[src/rtl/rfwild_pkg.sv]
// Shared types and constants for the RFWild counter consumers.
package rfwild_pkg;
    localparam int CNT_W = 4;
    localparam logic [CNT_W-1:0] CNT_MAX = 4'hF;

    typedef enum logic [1:0] {SYNC, RUN, ERR} rfwild_mon_state_t;
endpackage

[src/rtl/rfwild_duty_shadow.sv]
// Duty shadow register: one pending slot behind a valid/ready handshake,
// promoted to the active duty only when the monitor signals a period start.
module rfwild_duty_shadow
    import rfwild_pkg::*;
(
    input  logic             clk,
    input  logic             reset,
    input  logic [CNT_W-1:0] duty_in,
    input  logic             duty_valid,
    output logic             duty_ready,
    input  logic             apply,
    output logic [CNT_W-1:0] duty_active
);
    logic             pend_full_q, pend_full_d;
    logic [CNT_W-1:0] pend_q, pend_d;
    logic [CNT_W-1:0] act_q, act_d;
    logic             accept, take;

    assign duty_ready = !pend_full_q;
    assign accept     = duty_valid && !pend_full_q;
    assign take       = apply && pend_full_q;

    // Duty in force for this cycle, so a period-start compare sees the new value.
    assign duty_active = take ? pend_q : act_q;

    always_comb begin
        pend_full_d = pend_full_q;
        pend_d      = pend_q;
        act_d       = act_q;
        if (take) begin
            act_d       = pend_q;
            pend_full_d = 1'b0;
        end
        if (accept) begin
            pend_d      = duty_in;
            pend_full_d = 1'b1;
        end
    end

    always_ff @(posedge clk or negedge reset) begin
        if (!reset) begin
            pend_full_q <= 1'b0;
            pend_q      <= '0;
            act_q       <= '0;
        end else begin
            pend_full_q <= pend_full_d;
            pend_q      <= pend_d;
            act_q       <= act_d;
        end
    end
endmodule

[src/rtl/rfwild_pwm_monitor.sv]
// PWM generator and sequence monitor driven by the RFWild 4-bit count:
// locks on count 0, checks +1 steps, counts wraps and produces pwm_out.
module rfwild_pwm_monitor
    import rfwild_pkg::*;
#(
    parameter int WRAP_W = 8
) (
    input  logic              clk,
    input  logic              reset,
    input  logic [CNT_W-1:0]  contador,
    input  logic [CNT_W-1:0]  duty_in,
    input  logic              duty_valid,
    output logic              duty_ready,
    input  logic              clr_err,
    output logic              pwm_out,
    output logic              period_tick,
    output logic [WRAP_W-1:0] wrap_cnt,
    output logic              seq_err
);
    rfwild_mon_state_t state_q, state_d;
    logic [CNT_W-1:0]  prev_q, exp_cnt, duty_cur;
    logic              pwm_q, pwm_d, tick_q, err_q, err_d;
    logic [WRAP_W-1:0] wrap_q, wrap_d;
    logic              start, set_err, wrap_inc;

    rfwild_duty_shadow u_shadow (
        .clk         (clk),
        .reset       (reset),
        .duty_in     (duty_in),
        .duty_valid  (duty_valid),
        .duty_ready  (duty_ready),
        .apply       (start),
        .duty_active (duty_cur)
    );

    assign exp_cnt = prev_q + CNT_W'(1);

    always_comb begin
        state_d  = state_q;
        start    = 1'b0;
        set_err  = 1'b0;
        wrap_inc = 1'b0;
        case (state_q)
            SYNC, ERR: begin
                // Resync cycle: no step check, just wait for a zero
                if (contador == '0) begin
                    state_d = RUN;
                    start   = 1'b1;
                end
            end
            RUN: begin
                if (contador != exp_cnt) begin
                    state_d = ERR;
                    set_err = 1'b1;
                end else if (contador == '0) begin
                    start    = 1'b1;
                    wrap_inc = (prev_q == CNT_MAX);
                end
            end
            default: state_d = SYNC;
        endcase
    end

    assign pwm_d  = (state_d == RUN) && (contador < duty_cur);
    assign err_d  = set_err || (err_q && !clr_err);
    assign wrap_d = (wrap_inc && (wrap_q != '1)) ? wrap_q + WRAP_W'(1) : wrap_q;

    always_ff @(posedge clk or negedge reset) begin
        if (!reset) begin
            state_q <= SYNC;
            prev_q  <= '0;
            pwm_q   <= 1'b0;
            tick_q  <= 1'b0;
            err_q   <= 1'b0;
            wrap_q  <= '0;
        end else begin
            state_q <= state_d;
            prev_q  <= contador;
            pwm_q   <= pwm_d;
            tick_q  <= start;
            err_q   <= err_d;
            wrap_q  <= wrap_d;
        end
    end

    assign pwm_out     = pwm_q;
    assign period_tick = tick_q;
    assign seq_err     = err_q;
    assign wrap_cnt    = wrap_q;
endmodule

[config.mk]
export PLATFORM = asap7
export DESIGN_NAME = rfwild_pwm_monitor
export DESIGN_NICKNAME = d
export VERILOG_FILES = /design/src/rtl/rfwild_pkg.sv /design/src/rtl/rfwild_duty_shadow.sv /design/src/rtl/rfwild_pwm_monitor.sv
export SDC_FILE = /design/constraint.sdc
export NUM_CORES = 1
export LEC_CHECK = 0
export BUFFER_PORTS_ARGS = -buffer_cell BUFx4_ASAP7_75t_R
export CAP_MARGIN = 20
export CELL_PAD_IN_SITES_DETAIL_PLACEMENT = 0
export CELL_PAD_IN_SITES_GLOBAL_PLACEMENT = 1
export CORE_MARGIN = 1
export CORE_UTILIZATION = 48
export CORNER = TC
export CTS_CLUSTER_DIAMETER = 25
export DETAILED_ROUTE_END_ITERATION = 12
export GPL_ROUTABILITY_DRIVEN = 0
export PLACE_DENSITY_LB_ADDON = 0.1
export SLEW_MARGIN = 20
export SYNTH_ARGS = -nofsm -noshare
export SYNTH_HDL_FRONTEND = slang
export SYNTH_SLANG_ARGS = --single-unit
export TNS_END_PERCENT = 5
[constraint.sdc]
# times in ps, capacitances in fF
create_clock -name clk -period 838 [get_ports clk]
set_clock_uncertainty 15 [all_clocks]
set_input_delay 41.9 -clock clk [delete_from_list [all_inputs] [get_ports clk]]
set_output_delay 41.9 -clock clk [all_outputs]
set_load 1 [all_outputs]
==> results of run 1 <==
## registers in the layout (all words and copies together), names as in the netlist
signal,flops
wrap_cnt,8
prev_q,4
u_shadow.act_q,4
u_shadow.pend_q,4
state_q,2
period_tick,1
pwm_out,1
seq_err,1
u_shadow.pend_full_q,1
## routing by layer
metal  part of all wire  GRT usage  up-vias
M1                    -          -      491
M2                 0.39      0.126      702
M3                 0.50      0.122       57
M4                0.068     0.0211       16
M5                0.041     0.0240        0
M6                    0          0        0
M7                    0          0        -
## worst reg2reg max path, stage delays in order (launching register included)
cell	delay, ps
DFFASRHQNx1	90
OR4x1	52
OR4x1	52
OR4x1	51
NOR2x1	22
AND3x2	35
XNOR2x1	22
## power by group
part           internal (mW)  total [mW]  switching (mW)
registers             0.0357      0.0397         0.00396
clock network        0.00772      0.0184          0.0106
logic                0.00872      0.0159         0.00712
## final cells by class
cell class,count,area share
Clock buffer,4,0.0161
Inverter,20,0.0358
Multi-Input combinational cell,68,0.303
Sequential cell,26,0.403
Tap cell,44,0.0524
Tie cell,26,0.0465
Timing Repair Buffer,39,0.144
## stage by stage
step                setup slack, ps  power (mW)  instance area [um2]   util  hold WS, ps
finish                          482      0.0739                 24.5  0.675         14.5
global route                    474      0.0762                 24.5  0.675         12.4
CTS                             483      0.0742                 24.5  0.675         13.6
detailed placement              486      0.0554                 22.9  0.632         40.9
global placement                489      0.0551                 22.9  0.632         40.9
floorplan                       497      0.0509                 19.3      -         5.74
## synth_stat cells, drive strengths merged, types with 2 or more instances
cell and instances:
OR3 3, OR2 2, OR4 5, XOR2 2, AND2 2, NOR2 6, DFFASRHQN 26, AOI211 2
AND4 2, OA21 5, INV 20, OAI21 2, XNOR2 6, AOI21 6, AND3 7, NAND2 9
AO32 2, AO21 3
## final timing paths
kind / startpoint / endpoint / slack, ps / depth (start not counted)
max: prev_q[0]$_DFF_PN0_ / wrap_cnt[6]$_DFFE_PN0P_ / 482 / 6
min: duty_in[1] / u_shadow.pend_q[1]$_DFFE_PN0P_ / 14 / 3
max reg2reg: prev_q[0]$_DFF_PN0_ / wrap_cnt[6]$_DFFE_PN0P_ / 482 / 6
min reg2reg: u_shadow.act_q[3]$_DFF_PN0_ / u_shadow.act_q[3]$_DFF_PN0_ / 41 / 1
max in group asynchronous: reset / seq_err$_DFF_PN0_ / 753 / 3
min in group asynchronous: reset / wrap_cnt[7]$_DFFE_PN0P_ / 22 / 3
## cells by family (layout without fill, tap and decap cells)
kind of cell	Yosys count	count (layout)	share of synthesized area
buf+inv	21	63	0.0519
compound gates	22	22	0.141
flops	26	26	0.540
simple gates	38	38	0.194
xor+xnor	8	8	0.0711
other cells	1	26	0.00240
==> flow_summary.yaml, run 1 <==
timing:
  period_share: 0.425
  rsz0062_at_grt: "no"
  fmaxAchievable_mhz: 2810
  setup_viol_count_final: 0
  hold_viol_final: 0
  worst-slew-pin-transition_ps: 116
  slew_viol_final: 0
  max_slew_margin: 0.638
  fin_crit_ps: 356
  tns_ps: 0
clock_network:
  clock_sinks: 26
  cts_buffer_depth: 2
  post_cts_resized: 0
  cts_tree: "done"
  cts_setup_buffers: 0
  clk_pin_slew_ps: 42
  clockRootBuffer: "BUFx2"
  cts_buffers: 3
  insertion_delay_ps: 50
  htreeDepth: 1
  cts_hold_buf: 16
synthesis:
  yosys-top-cells-area: "DFFASRHQNx1 54%, INVx1 4.8%, XNOR2x2 4.4%, NAND2x1 4.3%, AOI21x1 3.8%"
  synth_top_area_share: 0.540
  syn_avg_cell_area_um2: 0.157
  synthCells: 116
  syn_area_um2: 18.3
  yosysWarnings: 1
  synthArstFlopShare: 1.00
  synth_area_leader_cell: "DFFASRHQNx1"
  yosysSeqAreaShare: 0.540
  yosys_most_used_dff: "DFFASRHQNx1"
  ys_types: 27
  synth-seq-cells: 26
die:
  die-height_um: 8.17
  pin_count: 24
  num_rows: 22
  initial_utilization: 0.504
  die_area_um2: 66.7
  die_w_um: 8.17
  core_um2: 36.2
drt:
  ant_nets: 0
  via_per_inst: 5.58
  wl_m3_um: 148
  wl_m2_um: 114
  first_iter_violations: 12
  wl_per_cell_um: 1.30
  drt-total-wl_um: 295
  dr_total_vias: 1266
  drcViolationCount: 0
  wl_m4_um: 20
  firstDrtPassIters: 2
global_routing:
  grt_pass1_vias: 1257
  grt_max_degree: 27
  grt_pass1_wl_um: 523
  track_usage: 0.0598
  grt-ovfl-total: 0
outcome:
  status: "completed"
worst_setup_path:
  worst_setup_path_start_kind: "flop"
  critical-path-top-delay-family: "simple AND/OR/NAND/NOR gates"
  slowest_delay_ps: 90
  cpMostUsedCell: "OR4x1"
  worstPathArrival_ps: 373
  required_ps: 855
  crit_buf_inv: 0
  path_cells: "OR4x1, OR4x1, OR4x1, NOR2x1, AND3x2, XNOR2x1"
  crit_slowest_cell: "DFFASRHQNx1"
  crit_path_end_kind: "flop"
  crit_type: "flop to flop"
  cp_max_fo: 7
finish:
  fin_cells: 227
  diodes: 0
  drive_gt1_frac: 0.339
  nets: 196
  fill_cells: 188
  seq_area_um2: 9.86
  area_growth_pct: 34.0
  mostFrequentLayoutCells: "26 x DFFASRHQNx1, 26 x TIEHIx1, 23 x BUFx4, 20 x INVx1, 19 x BUFx2"
  multi_input_area_um2: 7.41
power_and_ir_drop:
  leakage_nw: 18.0
  peakVddDrop_v: 0.00108
  powerDensity_nw_per_um2: 3020
min_path:
  holdCritPathClass: "primary input to flop"
placement:
  hpwl_um: 227
  dp.cells: 207
  io_buffers: 23
flow_run:
  cap_violations: 0
(Power assumes the default switching activity.)
==> run 2, diff against run 1 <==
--- a/config.mk
+++ b/config.mk
@@ -10,7 +10,7 @@
 export CELL_PAD_IN_SITES_DETAIL_PLACEMENT = 0
 export CELL_PAD_IN_SITES_GLOBAL_PLACEMENT = 1
 export CORE_MARGIN = 1
-export CORE_UTILIZATION = 48
+export CORE_UTILIZATION = 41
 export CORNER = TC
 export CTS_CLUSTER_DIAMETER = 25
 export DETAILED_ROUTE_END_ITERATION = 12
==> constraint.sdc (replaced) <==
# times in ps, capacitances in fF
create_clock -name clk -period 290 [get_ports clk]
set_clock_uncertainty 15 [all_clocks]
set_input_delay 14.5 -clock clk [delete_from_list [all_inputs] [get_ports clk]]
set_output_delay 14.5 -clock clk [all_outputs]
set_load 1 [all_outputs]
==> flow_summary.yaml, run 2 (synthesis gave the netlist of run 1 again) <==
outcome:
  violations: "negative setup slack"
  status: "finished, violations left"
power_and_ir_drop:
  peakVddDrop_v: 0.00236
  combinationalPowerShare: 0.263
  leakage_nw: 22.2
  powerDensity_nw_per_um2: 8260
  switching_share: 0.289
  p_total_uw: 226
  p_seq_frac: 0.502
  internal_power_uw: 161
  p_clk_frac: 0.235
  p_sw_uw: 65.4
worst_setup_path:
  worstPathArrival_ps: 331
  crit_path_end_kind: "flop"
  cp_max_fo: 2
  path_cells: "OR4x1, OR4x1, OR4x1, BUFx3, OR3x1, XNOR2x2"
  slowest_delay_ps: 69
  cpMostUsedCell: "OR4x1"
  worst_setup_path_start_kind: "flop"
  critical-path-top-delay-family: "simple AND/OR/NAND/NOR gates"
  required_ps: 312
  crit_buf_inv: 1
  crit_type: "flop to flop"
  crit_slowest_cell: "DFFASRHQNx1"
clock_network:
  insertion_delay_ps: 50
  cts_tree: "done"
  cts_buffers: 3
  htreeDepth: 1
  clock_sinks: 26
  clk_pin_slew_ps: 44
  cts_buffer_depth: 2
  clockRootBuffer: "BUFx2"
placement:
  hpwl_um: 263
  dp.cells: 233
  pre_cts_ws_ps: -17.3
  io_buffers: 23
  dpl-instance-area_um2: 24.9
timing:
  worst-slew-pin-transition_ps: 117
  final.setup.worst_slack_ps: -19.0
  period_share: 1.07
  hold_viol_final: 0
  rsz0062_at_grt: "yes"
  whs_ps: 1.32
  setup_viol_count_final: 6
  tns_ps: -69.2
  max_slew_margin: 0.633
  slew_viol_final: 0
  fin_crit_ps: 309
  fmaxAchievable_mhz: 3240
drt:
  first_iter_violations: 30
  dr_total_vias: 1386
  drcViolationCount: 0
  via_per_inst: 5.25
  drt-total-wl_um: 335
  ant_nets: 0
  firstDrtPassIters: 2
  wl_per_cell_um: 1.27
die:
  die_area_um2: 75.2
  num_rows: 24
  die_w_um: 8.67
  initial_utilization: 0.424
  core_um2: 43.0
  pin_count: 24
  die-height_um: 8.67
finish:
  fin_cells: 264
  final_common_cell: "BUFx2"
  seq_area_um2: 9.86
  nets: 229
  area_growth_pct: 50.1
  largest_reg_flops: 8
  finish.instance_area_um2: 27.4
  multi_input_area_um2: 7.41
  final_core_util: 0.637
  mostFrequentLayoutCells: "28 x BUFx2, 26 x DFFASRHQNx1, 26 x TIEHIx1, 23 x BUFx4, 23 x BUFx3"
  drive_gt1_frac: 0.440
  fill_cells: 239
  diodes: 0
min_path:
  holdCritPathClass: "primary input to flop"
flow_run:
  cap_violations: 0
global_routing:
  grt-ovfl-total: 0
  grt_pass1_wl_um: 574
  track_usage: 0.0589
  grt_pass1_vias: 1369
  grt_max_degree: 27
-- run 2: changes by cell type in the layout (fill, tap and decap cells not counted) --
cell    previous run  this run
BUFx6f             0         1
BUFx2             19        28
BUFx3              0        23
-- run 2: layout make-up --
class                   instances  area share
flip-flops and latches         26       0.360
multi-input cells              68       0.270
repair buffers                 72       0.231
well taps                      48      0.0511
tie cells                      26      0.0415
inverters                      20      0.0319
clock buffers                   4      0.0144
-- run 2: metal layers --
layer / vias up / track usage / wire [um]
M1: 556 / - / -
M2: 772 / 0.125 / 129
M3: 42 / 0.120 / 175
M4: 16 / 0.0173 / 17
M5: 0 / 0.0249 / 13
M6: 0 / 0 / 0
M7: - / 0 / 0
-- run 2: power by group through the flow --
stage,clock network (mW),logic (mW),registers (mW)
3_3_place_gp,0,0.0503,0.117
2_1_floorplan,0,0.0303,0.117
4_1_cts,0.0544,0.0595,0.114
3_5_place_dp,0,0.0510,0.117
6_report,0.0531,0.0595,0.114
5_1_grt,0.0566,0.0625,0.115
-- run 2: path summary, 6_finish.rpt --
check                      depth (start not counted)  slack, ps                           to                   startpoint
max                                                6        -19      wrap_cnt[4]$_DFFE_PN0P_          prev_q[2]$_DFF_PN0_
max in group asynchronous                          4        217          prev_q[2]$_DFF_PN0_                        reset
min reg2reg                                        1         42  u_shadow.act_q[0]$_DFF_PN0_  u_shadow.act_q[0]$_DFF_PN0_
max reg2reg                                        6        -19      wrap_cnt[4]$_DFFE_PN0P_          prev_q[2]$_DFF_PN0_
min in group asynchronous                          4          8            seq_err$_DFF_PN0_                        reset
min                                                5          1            seq_err$_DFF_PN0_                      clr_err
-- run 2: worst min-delay path, cell delays in order --
cell    delay (ps)
BUFx2           13
BUFx4           21
BUFx2           16
INVx1            6
AO21x1          19
-- run 2: what timing repair did --
action | 4_1_cts | 5_1_grt
hold buffers | 25 | 0
setup endpoints to repair | 6 | 6
pin swaps | 8 | 2
gates resized for setup | 2 | 0
setup buffers | 2 | 0
hold endpoints to repair | 37 | 0
